### src/rtl/alu_exec.sv
// ALU execute stage: single-cycle logic/arith ops; iterative MUL/DIV only when ALU_EXEC_MULDIV_EN is defined.
// Latency: done one cycle after the accepting edge, or WIDTH+1 cycles for MUL/DIV.
// Backpressure: start is accepted only when busy=0 (IDLE or DONE); it is ignored while iterating.
module alu_exec #(
    parameter int WIDTH = 32
) (
    input  logic             clk,
    input  logic             rst_n,
    input  logic             start,
    input  logic [3:0]       alu_ctl,
    input  logic [WIDTH-1:0] a,
    input  logic [WIDTH-1:0] b,
    output logic             busy,
    output logic             done,
    output logic [WIDTH-1:0] result,
    output logic             zero,
    output logic             dbz,
    output logic             illegal
);

    typedef enum logic [1:0] {IDLE, MUL, DIV, DONE} state_t;

    state_t           state, state_nxt;
    logic             accept;
    logic [WIDTH-1:0] op_res;
    logic             op_dbz, op_ill;

`ifdef ALU_EXEC_MULDIV_EN
    localparam int CW = $clog2(WIDTH) + 1;

    logic             op_mul, op_div;
    logic [CW-1:0]    cnt;
    logic             last;
    logic [WIDTH-1:0] acc_a, acc_b, acc_r;
    logic [WIDTH-1:0] acc_a_nxt, acc_r_nxt, step_res;
    logic [WIDTH:0]   shifted, diff;

    assign last = (cnt == CW'(WIDTH - 1));
`endif

    always_comb begin
        op_res = '0;
        op_dbz = 1'b0;
        op_ill = 1'b0;
`ifdef ALU_EXEC_MULDIV_EN
        op_mul = 1'b0;
        op_div = 1'b0;
`endif
        case (alu_ctl)
            4'b0000: op_res = a & b;
            4'b0001: op_res = a | b;
            4'b0010: op_res = a + b;
            4'b0110: op_res = a - b;
            4'b0011: op_res = ~(a | b);
            4'b0100: op_res = a ^ b;
            4'b0111: op_res = {{(WIDTH-1){1'b0}}, ($signed(a) < $signed(b))};
`ifdef ALU_EXEC_MULDIV_EN
            4'b1010: op_mul = 1'b1;
            4'b1111: begin
                if (b == '0) begin
                    op_res = '1;
                    op_dbz = 1'b1;
                end else begin
                    op_div = 1'b1;
                end
            end
`endif
            default: op_ill = 1'b1;
        endcase
    end

    always_ff @(posedge clk or negedge rst_n) begin
        if (!rst_n) state <= IDLE;
        else        state <= state_nxt;
    end

    always_comb begin
        state_nxt = state;
        busy      = 1'b0;
        done      = 1'b0;
        accept    = 1'b0;
        case (state)
            IDLE, DONE: begin
                done      = (state == DONE);
                accept    = start;
                state_nxt = start ? DONE : IDLE;
`ifdef ALU_EXEC_MULDIV_EN
                if (start && op_mul) state_nxt = MUL;
                if (start && op_div) state_nxt = DIV;
`endif
            end
`ifdef ALU_EXEC_MULDIV_EN
            MUL, DIV: begin
                busy = 1'b1;
                if (last) state_nxt = DONE;
            end
`endif
            default: state_nxt = IDLE;
        endcase
    end

`ifdef ALU_EXEC_MULDIV_EN
    // MUL: acc_a=multiplicand, acc_b=multiplier, acc_r=product.
    // DIV: acc_a=dividend shifting out / quotient shifting in, acc_b=divisor, acc_r=remainder.
    always_comb begin
        shifted = {acc_r, acc_a[WIDTH-1]};
        diff    = shifted - {1'b0, acc_b};
        if (state == MUL) begin
            acc_a_nxt = acc_a << 1;
            acc_r_nxt = acc_b[0] ? acc_r + acc_a : acc_r;
            step_res  = acc_r_nxt;
        end else begin
            acc_a_nxt = {acc_a[WIDTH-2:0], ~diff[WIDTH]};
            acc_r_nxt = diff[WIDTH] ? shifted[WIDTH-1:0] : diff[WIDTH-1:0];
            step_res  = acc_a_nxt;
        end
    end
`endif

    always_ff @(posedge clk or negedge rst_n) begin
        if (!rst_n) begin
            result  <= '0;
            zero    <= 1'b0;
            dbz     <= 1'b0;
            illegal <= 1'b0;
`ifdef ALU_EXEC_MULDIV_EN
            cnt     <= '0;
            acc_a   <= '0;
            acc_b   <= '0;
            acc_r   <= '0;
`endif
        end else begin
`ifdef ALU_EXEC_MULDIV_EN
            if (busy) begin
                acc_a <= acc_a_nxt;
                acc_r <= acc_r_nxt;
                if (state == MUL) acc_b <= acc_b >> 1;
                cnt <= last ? '0 : cnt + 1'b1;
                if (last) begin
                    result  <= step_res;
                    zero    <= (step_res == '0);
                    dbz     <= 1'b0;
                    illegal <= 1'b0;
                end
            end
            // A multi-cycle op leaves the previous result visible until its own done.
            if (accept && (op_mul || op_div)) begin
                acc_a <= a;
                acc_b <= b;
                acc_r <= '0;
                cnt   <= '0;
            end else
`endif
            if (accept) begin
                result  <= op_res;
                zero    <= (op_res == '0);
                dbz     <= op_dbz;
                illegal <= op_ill;
            end
        end
    end

endmodule

### config.mk
export PLATFORM = ihp-sg13g2
export DESIGN_NAME = alu_exec
export DESIGN_NICKNAME = d
export VERILOG_FILES = /design/src/rtl/alu_exec.sv
export SDC_FILE = /design/constraint.sdc
export NUM_CORES = 1
export LEC_CHECK = 0
export BUFFER_PORTS_ARGS = -buffer_cell sg13g2_buf_2
export CAP_MARGIN = 15
export CORE_MARGIN = 20
export CORE_UTILIZATION = 57
export DETAILED_ROUTE_END_ITERATION = 10
export GPL_ROUTABILITY_DRIVEN = 1
export PLACE_DENSITY = 0.8
export SLEW_MARGIN = 10
export SYNTH_ARGS = -nofsm -noshare
export SYNTH_HDL_FRONTEND = slang
export SYNTH_SLANG_ARGS = --single-unit
### constraint.sdc
create_clock -name clk -period 2.35 [get_ports clk]
set_input_delay 0.235 -clock clk [delete_from_list [all_inputs] [get_ports clk]]
set_output_delay 0.235 -clock clk [all_outputs]
set_load 0.05 [all_outputs]
**After elaboration in Yosys (flattened, before gate mapping)**

Cells that the tools add are included.

- Input port bits: 71
- Register bits after elaboration: 36
- Output and inout port bits: 37
- Logic and storage cells: 29

- Equality and inequality tests: 7
- Muxes and demuxes: 6
- $add $sub $neg: 2
- Order comparisons: 1
- Bitwise gates (word level): 4
- Reduce and logical (&&, ||, !) cells: 5

Operators with widths:

| cell | count |
|---|---|
| $pmux W32 S7 | 1 |
| $add A32 B32 Y32 | 1 |
| $and A32 B32 Y32 | 1 |
| $logic_not A32 Y1 | 1 |
| $lt A32 B32 Y1 | 1 |
| $not A32 Y32 | 1 |
| $or A32 B32 Y32 | 1 |
| $sub A32 B32 Y32 | 1 |
| $xor A32 B32 Y32 | 1 |
| $eq A4 B3 Y1 const B | 3 |
| $eq A4 B2 Y1 const B | 2 |
| $reduce_or A7 Y1 | 1 |
| $eq A4 B1 Y1 const B | 1 |
| $logic_not A4 Y1 | 1 |
| $mux W2 | 2 |
| $mux W1 | 3 |
| $eq A2 B2 Y1 const B | 1 |
| $logic_not A2 Y1 | 1 |
| $reduce_or A2 Y1 | 1 |

**Longest topological paths before layout**

Gate-level depths: netlist of the first run.

- Word-level depth: 4
- Gate-level depth with buffers: 17
- Depth with buffers taken out: 13

**Worst setup path after synthesis of the first run**

Ideal clock, no wire load.

- Kind: input-to-reg
- Start point: input port a[11]
- End point: register zero
- Data required time: 2.222 ns
- Arrival: 2.230 ns
- Cell stages on the path: 16
- Setup slack: -0.008 ns
- Path buffers: 3
- Library setup time: 0.128 ns
- Cell sequence: buf_2 inv_1 a221oi_1 o21ai_1 and3_2 or4_1 buf_8 and2_2 buf_8 mux2_1 nand4_1 or4_1 nor4_2 nand4_1 or4_1 o21ai_1

- Longest elaborated chain between the ends: 4
- Elaborated cells between the ends (all ways): 9
- Classes of those cells: add/sub (2); order compare (1); mux (1); bitwise (4); reduce/logical (1)

Ends and longest elaborated chain:

| item | RTL line | source |
|---|---|---|
| start: declaration | 11 | `input logic [WIDTH-1:0] a,` |
| parallel branches: the longest is 2 deep, another holds $sub A32 B32 Y32 | n/a |  |
| $pmux W32 S7 (*) | 49 | `case (alu_ctl)` |
| $logic_not A32 Y1 (*) | 156 | `zero <= (op_res == '0);` |
| end signal: assignment | 156 |  |
| end: declaration | 16 | `output logic zero,` |

Every way passes the cells marked *.
A chain may end at the register's enable or synchronous reset.

**Worst setup path in the final report of the first run**

- Start point: input port a[5]
- End point: register zero

Same word-level chain as after synthesis.

==> flow_summary.yaml, run 1 <==
worst_setup_path:
  cp.required_ns: 2.39
  cp-end-kind: "register"
  cp.arrival_ns: 2.43
  timing.reg2reg.setup_slack_ns: 1.90
  crit_fanout: 7
  crit_type: "in2reg"
  r2r-end: "result[17]"
  critPathCapture: "zero"
  worst_setup_path_start_kind: "input pin"
  r2r_cells: 2
  critPathLaunch: "a[5]"
  r2r-start: "result[17]"
cells_and_area:
  stdcell_count: 1689
  syn2layout_area_growth_pct: 21.27
  final_design_area_no_fill_sq_um: 16850
  fillers: 1220
  layout_common_cells: "buf_1, nor2_1, o21ai_1, buf_2, a21oi_1"
  drive_gt1_share_pct: 11.13
  final_util_pct: 71.67
  final_common_cell: "buf_1"
  antenna_cells: 0
  nNetsFinal: 1757
drt:
  drtIter0Drc: 1169
  remaining_drc_errors: 0
  vias_per_cell: 6.636
  vias: 11209
  totalWireLength_microns: 41820
  metal3_length_microns: 18040
  wl_metal4_microns: 4855
  wl_metal2_microns: 18820
  drtPass1Iterations: 5
  wire_per_inst_microns: 24.76
  ant_nets: 0
timing:
  setup_ws_ns: -0.04298
  finalCritPeriodShare_pct: 101.8
  fmax_mhz: 417.9
  fin_crit_ns: 2.393
  worstMarginPinSlew_ns: 0.3126
  setup_viol: 1
  worst_clock_skew_ns: 0
  slew_headroom_pct: 87.53
  timing.final.hold_violations: 0
  drv_fanout: 0
  setup_tns_ns: -0.04298
  drv_slew: 0
  rsz0062_at_grt: "yes"
synth:
  syn_inst: 1319
  yosys.area.top_type: "dfrbpq_1"
  ys_seq_elements: 35
  yosys.area_share.simple_pct: 39.96
  synth_area_leaders: "dfrbpq_1, o21ai_1, nor2_1"
  muxShareOfSynthArea_pct: 3.917
  synth_comb_area_leader: "simple AND/OR/NAND/NOR gates"
  syn-cell-area_sq_um: 13900
  synthXorXnorAreaFrac_pct: 3.134
  synth_compound_area_share_pct: 28.86
  seq_area_frac_synth_pct: 12.34
  synthFlopType: "dfrbpq_1"
  synth_top_area_share_pct: 12.34
  ys_warn_count: 1
  ys_types: 37
  syn_area_per_cell_sq_um: 10.54
grt:
  grt_max_degree: 9
  grt_pass1_vias: 10282
  grt_usage_pct: 13.95
  antenna_found_initial: 0
  grt_first_pass_wirelength_microns: 64940
  grt_overflow_total: 0
clock_tree:
  clock-root-buffer: "buf_8"
  cts-htree-levels: 3
  hold_buffers: 0
  path_clk_slew_ns: 0.03
  cts_buffers: 9
  tritoncts: "built"
  cts_max_path_buffers: 2
  clkLatencyLatePin_ns: 0.16
  clock_sinks: 35
power_and_ir_drop:
  ir_worst_vdd_uv: 2321
  p_total_w: 0.002626
  power.density_nw_per_um2: 155.9
  total_leakage_power_nw: 507.7
floorplanning:
  core_area_sq_um: 23510
  num_rows: 40
  die-height_microns: 196.1
  num_tap_cells: 0
  ios: 108
  die_w_microns: 196.1
  start_util_pct: 59.10
  die_area_sq_um: 38470
status:
  violations: "negative setup slack"
  status: "finished with violations"
placed_design:
  dp_hpwl_microns: 35240
  numPortBuffers: 105
  dpl_cell_area_sq_um: 16420
  routabilityCongestion: 0.5855
  placed_cells: 1665
run:
  cap_violations: 0
min_path:
  hp-class: "in2async"
## Yosys cell counts, types with 3 or more instances
| master | instances |
|---|---|
| a21oi_2 | 5 |
| nand2_1 | 127 |
| nor2_1 | 174 |
| inv_1 | 54 |
| a221oi_1 | 43 |
| dfrbpq_1 | 35 |
| or4_1 | 11 |
| xnor2_1 | 17 |
| and2_1 | 35 |
| mux2_1 | 30 |
| nand4_1 | 27 |
| o21ai_1 | 158 |
| buf_2 | 22 |
| or3_1 | 6 |
| or2_1 | 25 |
| a21o_1 | 23 |
| nor4_2 | 3 |
| buf_1 | 96 |
| nand3b_1 | 13 |
| nand2b_1 | 43 |
| and3_2 | 4 |
| nor4_1 | 21 |
| nor2b_1 | 22 |
| buf_4 | 12 |
| and4_1 | 11 |
| nor2b_2 | 3 |
| a21oi_1 | 138 |
| a22oi_1 | 31 |
| nor3_1 | 40 |
| xor2_1 | 13 |
| and3_1 | 12 |
| nand3_1 | 50 |
| buf_8 | 11 |
## layer usage
metal	share of wire (%)	up-vias	track usage, %
Metal1	-	5370	-
Metal2	45	5041	34.84
Metal3	43	786	21.32
Metal4	12	12	1.342
Metal5	0.26	-	0
## worst min path at each step
stage / start / slack [ns] / cells after the start / to
6_report: rst_n / 0.28 / 1 / result[24]
5_1_grt: rst_n / 0.27 / 1 / result[24]
4_1_cts: rst_n / 0.27 / 1 / result[24]
3_5_place_dp: result[22] / 0.29 / 2 / result[22]
3_3_place_gp: result[22] / 0.28 / 2 / result[22]
2_1_floorplan: start / 0.27 / 0 / state[0]
## power breakdown
group	switching [W]	internal [W]
Sequential	0.0000247	0.000883
Clock	0.000161	0.000287
Combinational	0.000790	0.000480
## through the flow
stage | hold slack (ns) | worst slack [ns]
5_1_grt | 0.2745 | -0.1599
4_1_cts | 0.2749 | 0.004091
3_5_place_dp | 0.2866 | -0.1767
6_report | 0.2794 | -0.04298
2_1_floorplan | 0.2672 | 0.01850
3_3_place_gp | 0.2818 | -0.2164
## timing repair
action                                  4_1_cts  5_1_grt
gates resized for setup                       2       14
pin swaps                                     6       10
endpoints found under the setup margin        1        2
setup buffers                                 3        7
## flip-flops by register name, indices dropped and copies added, names as in the netlist
register / count
result: 32
illegal: 1
zero: 1
state: 1
## area by class of cell
| type | instances | area [sq um] | area share, % |
|---|---|---|---|
| multi-input combinational | 1087 | 10590 | 62.86 |
| inverter | 55 | 301.2 | 1.787 |
| tie | 2 | 14.52 | 0.08613 |
| clock inverter | 5 | 27.22 | 0.1615 |
| clock buffer | 9 | 212.3 | 1.260 |
| sequential | 35 | 1715 | 10.17 |
| timing repair buffer | 496 | 3990 | 23.68 |
## worst max-delay path: stages
cell,delay [ns]
buf_16,0.06
or3_1,0.15
nand3_1,0.05
nand4_1,0.12
buf_2,0.12
a221oi_1,0.15
buf_2,0.13
or4_1,0.14
buf_2,0.10
a21oi_2,0.06
nor4_2,0.21
nand2_2,0.12
xor2_1,0.12
a221oi_1,0.21
nand4_1,0.17
or4_1,0.19
o21ai_1,0.09
## cells by family after synthesis
family                 after synthesis
AND/OR/NAND/NOR                    629
AO/OA/AOI/OAI                      398
buffers and inverters              196
flip-flops                          35
XOR/XNOR                            30
multiplexers                        30
other                                1
Note: power is estimated with default switching activity, not from simulation.
==> inputs of run 2 (changes only) <==
--- a/config.mk
+++ b/config.mk
@@ -7,11 +7,15 @@
 export LEC_CHECK = 0
 export BUFFER_PORTS_ARGS = -buffer_cell sg13g2_buf_2
 export CAP_MARGIN = 15
+export CELL_PAD_IN_SITES_DETAIL_PLACEMENT = 1
+export CELL_PAD_IN_SITES_GLOBAL_PLACEMENT = 1
+export CORE_ASPECT_RATIO = 1.5
 export CORE_MARGIN = 20
-export CORE_UTILIZATION = 57
+export CORE_UTILIZATION = 41
 export DETAILED_ROUTE_END_ITERATION = 10
 export GPL_ROUTABILITY_DRIVEN = 1
-export PLACE_DENSITY = 0.8
+export HOLD_SLACK_MARGIN = 0.12
+export PLACE_DENSITY_LB_ADDON = 0.1
 export SLEW_MARGIN = 10
 export SYNTH_ARGS = -nofsm -noshare
 export SYNTH_HDL_FRONTEND = slang
==> flow_summary.yaml, run 2 (synthesis results as in run 1) <==
worst_setup_path:
  critPathLaunch: "a[2]"
  r2r_cells: 2
  worst_setup_path_start_kind: "input pin"
  r2r-end: "result[26]"
  cp.required_ns: 2.39
  timing.reg2reg.setup_slack_ns: 1.89
  critical_path_buf_inv_count: 4
  r2r-start: "result[26]"
  cpLargestDelayFamily: "simple AND/OR/NAND/NOR gates"
  cp.arrival_ns: 2.58
  crit_type: "in2reg"
  critPathMaxStageDelay_ns: 0.25
  crit_slowest_cell: "nand4_1"
  cp-end-kind: "register"
  crit_fanout: 8
  path_cells: "buf_2 > buf_2 > nand2b_1 > nand2_1 > a22oi_1 > buf_1 > a21o_1 > buf_8 > mux2_1 > nor4_2 > nand4_1 > nor4_2 > nand4_1 > nor4_2 > nand4_1 > or4_1 > o21ai_1"
drt:
  totalWireLength_microns: 49690
  drtPass1Iterations: 6
  ant_nets: 0
  wl_metal4_microns: 4574
  drtIter0Drc: 790
  vias_per_cell: 6.407
  wire_per_inst_microns: 27.81
  metal3_length_microns: 18070
  vias: 11450
  wl_metal2_microns: 27030
  remaining_drc_errors: 0
grt:
  antenna_found_initial: 0
  grt_pass1_vias: 10944
  grt_max_degree: 9
  grt_usage_pct: 12.88
  grt_overflow_total: 0
  grt_first_pass_wirelength_microns: 75770
clock_tree:
  cts_max_path_buffers: 2
  clock_sinks: 35
  hold_buffers: 0
  cts_buffers: 9
  path_clk_slew_ns: 0.03
  cts-htree-levels: 3
  clkLatencyLatePin_ns: 0.17
  clock-root-buffer: "buf_8"
  tritoncts: "built"
timing:
  fin_crit_ns: 2.539
  fmax_mhz: 393.8
  setup_ws_ns: -0.1893
  setup_viol: 1
  finalCritPeriodShare_pct: 108.1
  timing.final.hold_violations: 0
  worstMarginPinSlew_ns: 0.4081
  slew_headroom_pct: 83.72
  worst_clock_skew_ns: 0
  rsz0062_at_grt: "yes"
  drv_fanout: 0
  drv_slew: 0
cells_and_area:
  syn2layout_area_growth_pct: 28.33
  layout_common_cells: "buf_1, nor2_1, buf_2, o21ai_1, a21oi_1"
  largest_reg_flops: 32
  final_common_cell: "buf_1"
  final_util_pct: 54.32
  final_design_area_no_fill_sq_um: 17830
  drive_gt1_share_pct: 13.21
  nNetsFinal: 1855
  antenna_cells: 0
  regMostFlops: "result"
floorplanning:
  ios: 108
  core_area_sq_um: 32830
  num_tap_cells: 0
  start_util_pct: 42.32
  die-height_microns: 265.5
  die_w_microns: 190.3
  num_rows: 58
  die_area_sq_um: 50530
min_path:
  whs_path_depth: 2
  hp-class: "reg2reg"
  whs_endpoint: "result[27]"
  min_from: "result[27]"
run:
  cap_violations: 0
placed_design:
  routabilityCongestion: 0.5366
  dpl_cell_area_sq_um: 17210
  numPortBuffers: 105
  dp_hpwl_microns: 42480
power_and_ir_drop:
  total_leakage_power_nw: 806.7
  power.density_nw_per_um2: 153.7
  ir_worst_vdd_uv: 3023
status:
  violations: "negative setup slack"
  status: "finished with violations"
run 2: changes by cell type in the layout (fill, tap and decap cells not counted), moves of 4 or more:
cell     change
buf_1       +66
buf_2       +20
buf_8        +7
buf_4        +5
a21oi_1      -4
a21oi_2      +4
run 2: metal layers:
layer | track usage [%] | up-vias | part of all wire [%]
Metal1 | - | 5574 | -
Metal2 | 36.94 | 5320 | 54
Metal3 | 16.33 | 552 | 36
Metal4 | 0.8902 | 4 | 9.2
Metal5 | 0 | - | 0.024
run 2: through the flow:
stage          TNS (ns)  worst slack (ns)  std cells  hold WS [ns]  total power [W]
5_1_grt         -0.4321           -0.3500       1787        0.3083         0.002891
4_1_cts         -0.1394           -0.1394       1771        0.2990         0.002704
3_5_place_dp    -0.9043           -0.4067       1752        0.2899         0.002232
6_report        -0.1893           -0.1893       1787        0.2986         0.002740
2_1_floorplan         0           0.01850       1320        0.2672         0.001712
3_3_place_gp    -0.6637           -0.3572       1752        0.2825         0.002200
run 2: final cells by class:
cell class	count	area [sq um]
sequential	35	1715
fill	2753	15000
timing repair buffer	594	4888
clock inverter	5	27.22
tie	2	14.52
clock buffer	9	212.3
multi-input combinational	1087	10670
inverter	55	304.8
run 2: worst max-delay path by stage:
stage | end | cells past startpoint
floorplan | zero | 17
global placement | zero | 16
detailed placement | zero | 16
CTS | zero | 15
global route | zero | 16
finish | zero | 17
run 2: where the power goes:
part           switching (W)  internal (W)
registers          0.0000233      0.000883
logic               0.000840      0.000533
clock network       0.000172      0.000287
total                0.00104       0.00170
run 2: repair_timing:
item | 4_1_cts | 5_1_grt
pin swaps | 10 | 25
resized for setup | 5 | 37
cloned | 0 | 0
endpoints found under the setup margin | 2 | 7
setup buffers | 5 | 18
run 2: worst reg2reg max path, delay by kind of cell, from the launching register on:
family | cells | stage delay (ns)
AOI/OAI and AO/OA | 1 | 0.10
buffers and inverters | 1 | 0.04
DFF | 1 | 0.19
==> inputs of run 3 (changes only) <==
--- a/config.mk
+++ b/config.mk
@@ -11,7 +11,8 @@
 export CELL_PAD_IN_SITES_GLOBAL_PLACEMENT = 1
 export CORE_ASPECT_RATIO = 1.5
 export CORE_MARGIN = 20
-export CORE_UTILIZATION = 41
+export CORE_UTILIZATION = 42
+export CTS_BUF_LIST = sg13g2_buf_8
 export DETAILED_ROUTE_END_ITERATION = 10
 export GPL_ROUTABILITY_DRIVEN = 1
 export HOLD_SLACK_MARGIN = 0.12
==> flow_summary.yaml, run 3 (synthesis results as in run 1) <==
clock_tree:
  clock_sinks: 35
  tritoncts: "built"
  cts-htree-levels: 3
  clkLatencyLatePin_ns: 0.17
  hold_buffers: 0
  clock-root-buffer: "buf_8"
  cts_buffers: 9
  cts_max_path_buffers: 2
  path_clk_slew_ns: 0.03
cells_and_area:
  fillers: 2779
  ff_latch_area_sq_um: 1715
  regMostFlops: "result"
  nNetsFinal: 1853
  final_design_area_no_fill_sq_um: 17840
  multiInputGateArea_sq_um: 10670
  syn2layout_area_growth_pct: 28.37
  antenna_cells: 0
  drive_gt1_share_pct: 12.66
  largest_reg_flops: 32
  layout_common_cells: "buf_1, nor2_1, o21ai_1, buf_2, a21oi_1"
  final_common_cell: "buf_1"
placed_design:
  dp_hpwl_microns: 43190
  dpl_cell_area_sq_um: 17260
  numPortBuffers: 105
  routabilityCongestion: 0.5408
  pre_cts_ws_ns: -0.4494
floorplanning:
  core_area_sq_um: 32520
  num_rows: 58
  start_util_pct: 42.74
  die_area_sq_um: 49540
  ios: 108
  die_w_microns: 188.5
  die-height_microns: 262.8
  num_tap_cells: 0
worst_setup_path:
  cp-end-kind: "register"
  worst_setup_path_start_kind: "input pin"
  crit_type: "in2reg"
  crit_fanout: 8
  cp.required_ns: 2.39
  cp.arrival_ns: 2.59
timing:
  setup_tns_ns: -0.2140
  fmax_mhz: 391.7
  holdWs_ns: 0.2898
  fin_crit_ns: 2.553
  setup_viol: 2
  worst_clock_skew_ns: 0
  finalCritPeriodShare_pct: 108.6
  worstMarginPinSlew_ns: 0.3150
  timing.final.hold_violations: 0
  drv_fanout: 0
  rsz0062_at_grt: "yes"
  setup_ws_ns: -0.2029
  slew_headroom_pct: 87.44
  drv_slew: 0
status:
  violations: "negative setup slack"
  status: "finished with violations"
min_path:
  hp-class: "in2async"
power_and_ir_drop:
  swShare_pct: 37.83
  p_total_w: 0.002742
  power_frac_seq_pct: 33.1
  combPwrFrac_pct: 50.3
  power.density_nw_per_um2: 153.7
  p_switching_w: 0.001037
  internal_power_w: 0.001704
  total_leakage_power_nw: 779.8
  ir_worst_vdd_uv: 4038
  clkPwrFrac_pct: 16.7
drt:
  wl_metal4_microns: 5007
  ant_nets: 0
  totalWireLength_microns: 50340
  drtPass1Iterations: 5
  remaining_drc_errors: 0
  wire_per_inst_microns: 28.20
  vias_per_cell: 6.471
  vias: 11551
  wl_metal2_microns: 27430
  metal3_length_microns: 17900
  drtIter0Drc: 837
grt:
  grt_first_pass_wirelength_microns: 75620
  grt_max_degree: 9
  antenna_found_initial: 0
  grt_pass1_vias: 10891
  grt_overflow_total: 0
  grt_usage_pct: 13.13
run:
  cap_violations: 0
-- run 3: area by class of cell --
class	count	area share, %
clock buffers	9	1.190
clock inverters	5	0.1526
inverters	55	1.709
multi-input cells	1087	59.79
flip-flops and latches	35	9.611
tie cells	2	0.08137
repair buffers	592	27.46
-- run 3: final timing paths --
kind	from	to	slack (ns)	cells after the start
setup reg to reg	result[6]	result[6]	1.88	2
setup / recovery	a[11]	zero	-0.20	20
min in group clk	result[2]	result[2]	0.29	2
hold / removal	rst_n	result[18]	0.29	1
max in group asynchronous	rst_n	result[7]	1.56	3
hold reg to reg	result[2]	result[2]	0.29	2
-- run 3: power groups by stage --
| stage | logic [W] | clock network [W] | registers [W] |
|---|---|---|---|
| after detailed placement | 0.00133 | 0 | 0.000914 |
| after global routing | 0.00150 | 0.000488 | 0.000913 |
| final | 0.00138 | 0.000457 | 0.000907 |
| after floorplan | 0.000692 | 0 | 0.00102 |
| after CTS | 0.00134 | 0.000465 | 0.000908 |
| after global placement | 0.00129 | 0 | 0.000912 |
-- run 3: timing repair --
| action | CTS | global route |
|---|---|---|
| setup buffers | 3 | 18 |
| hold endpoints to repair | 0 | 0 |
| gates resized for setup | 7 | 23 |
| setup endpoints to repair | 1 | 7 |
| pin swaps | 11 | 21 |
-- run 3: critical path, stage by stage --
cell	delay, ns
buf_2	0.10
nand2b_2	0.14
a21oi_2	0.09
a221oi_1	0.11
a22oi_1	0.11
buf_2	0.13
buf_1	0.09
buf_1	0.08
buf_1	0.07
buf_1	0.07
buf_1	0.07
nand3_1	0.09
o21ai_1	0.13
o21ai_1	0.13
mux2_1	0.17
or4_1	0.22
nor4_2	0.12
nand4_1	0.16
or4_1	0.19
o21ai_1	0.09
-- run 3: layer usage --
layer | global-route usage (%) | share of wire [%]
Metal4 | 1.243 | 9.9
Metal2 | 38.22 | 54
Metal5 | 0 | 0.0020
Metal3 | 15.94 | 36
-- run 3: through the flow --
step,cells,util [%]
finish,1785,54.86
global route,1785,54.86
CTS,1767,54.02
detailed placement,1750,53.07
global placement,1750,53.07
floorplan,1320,-
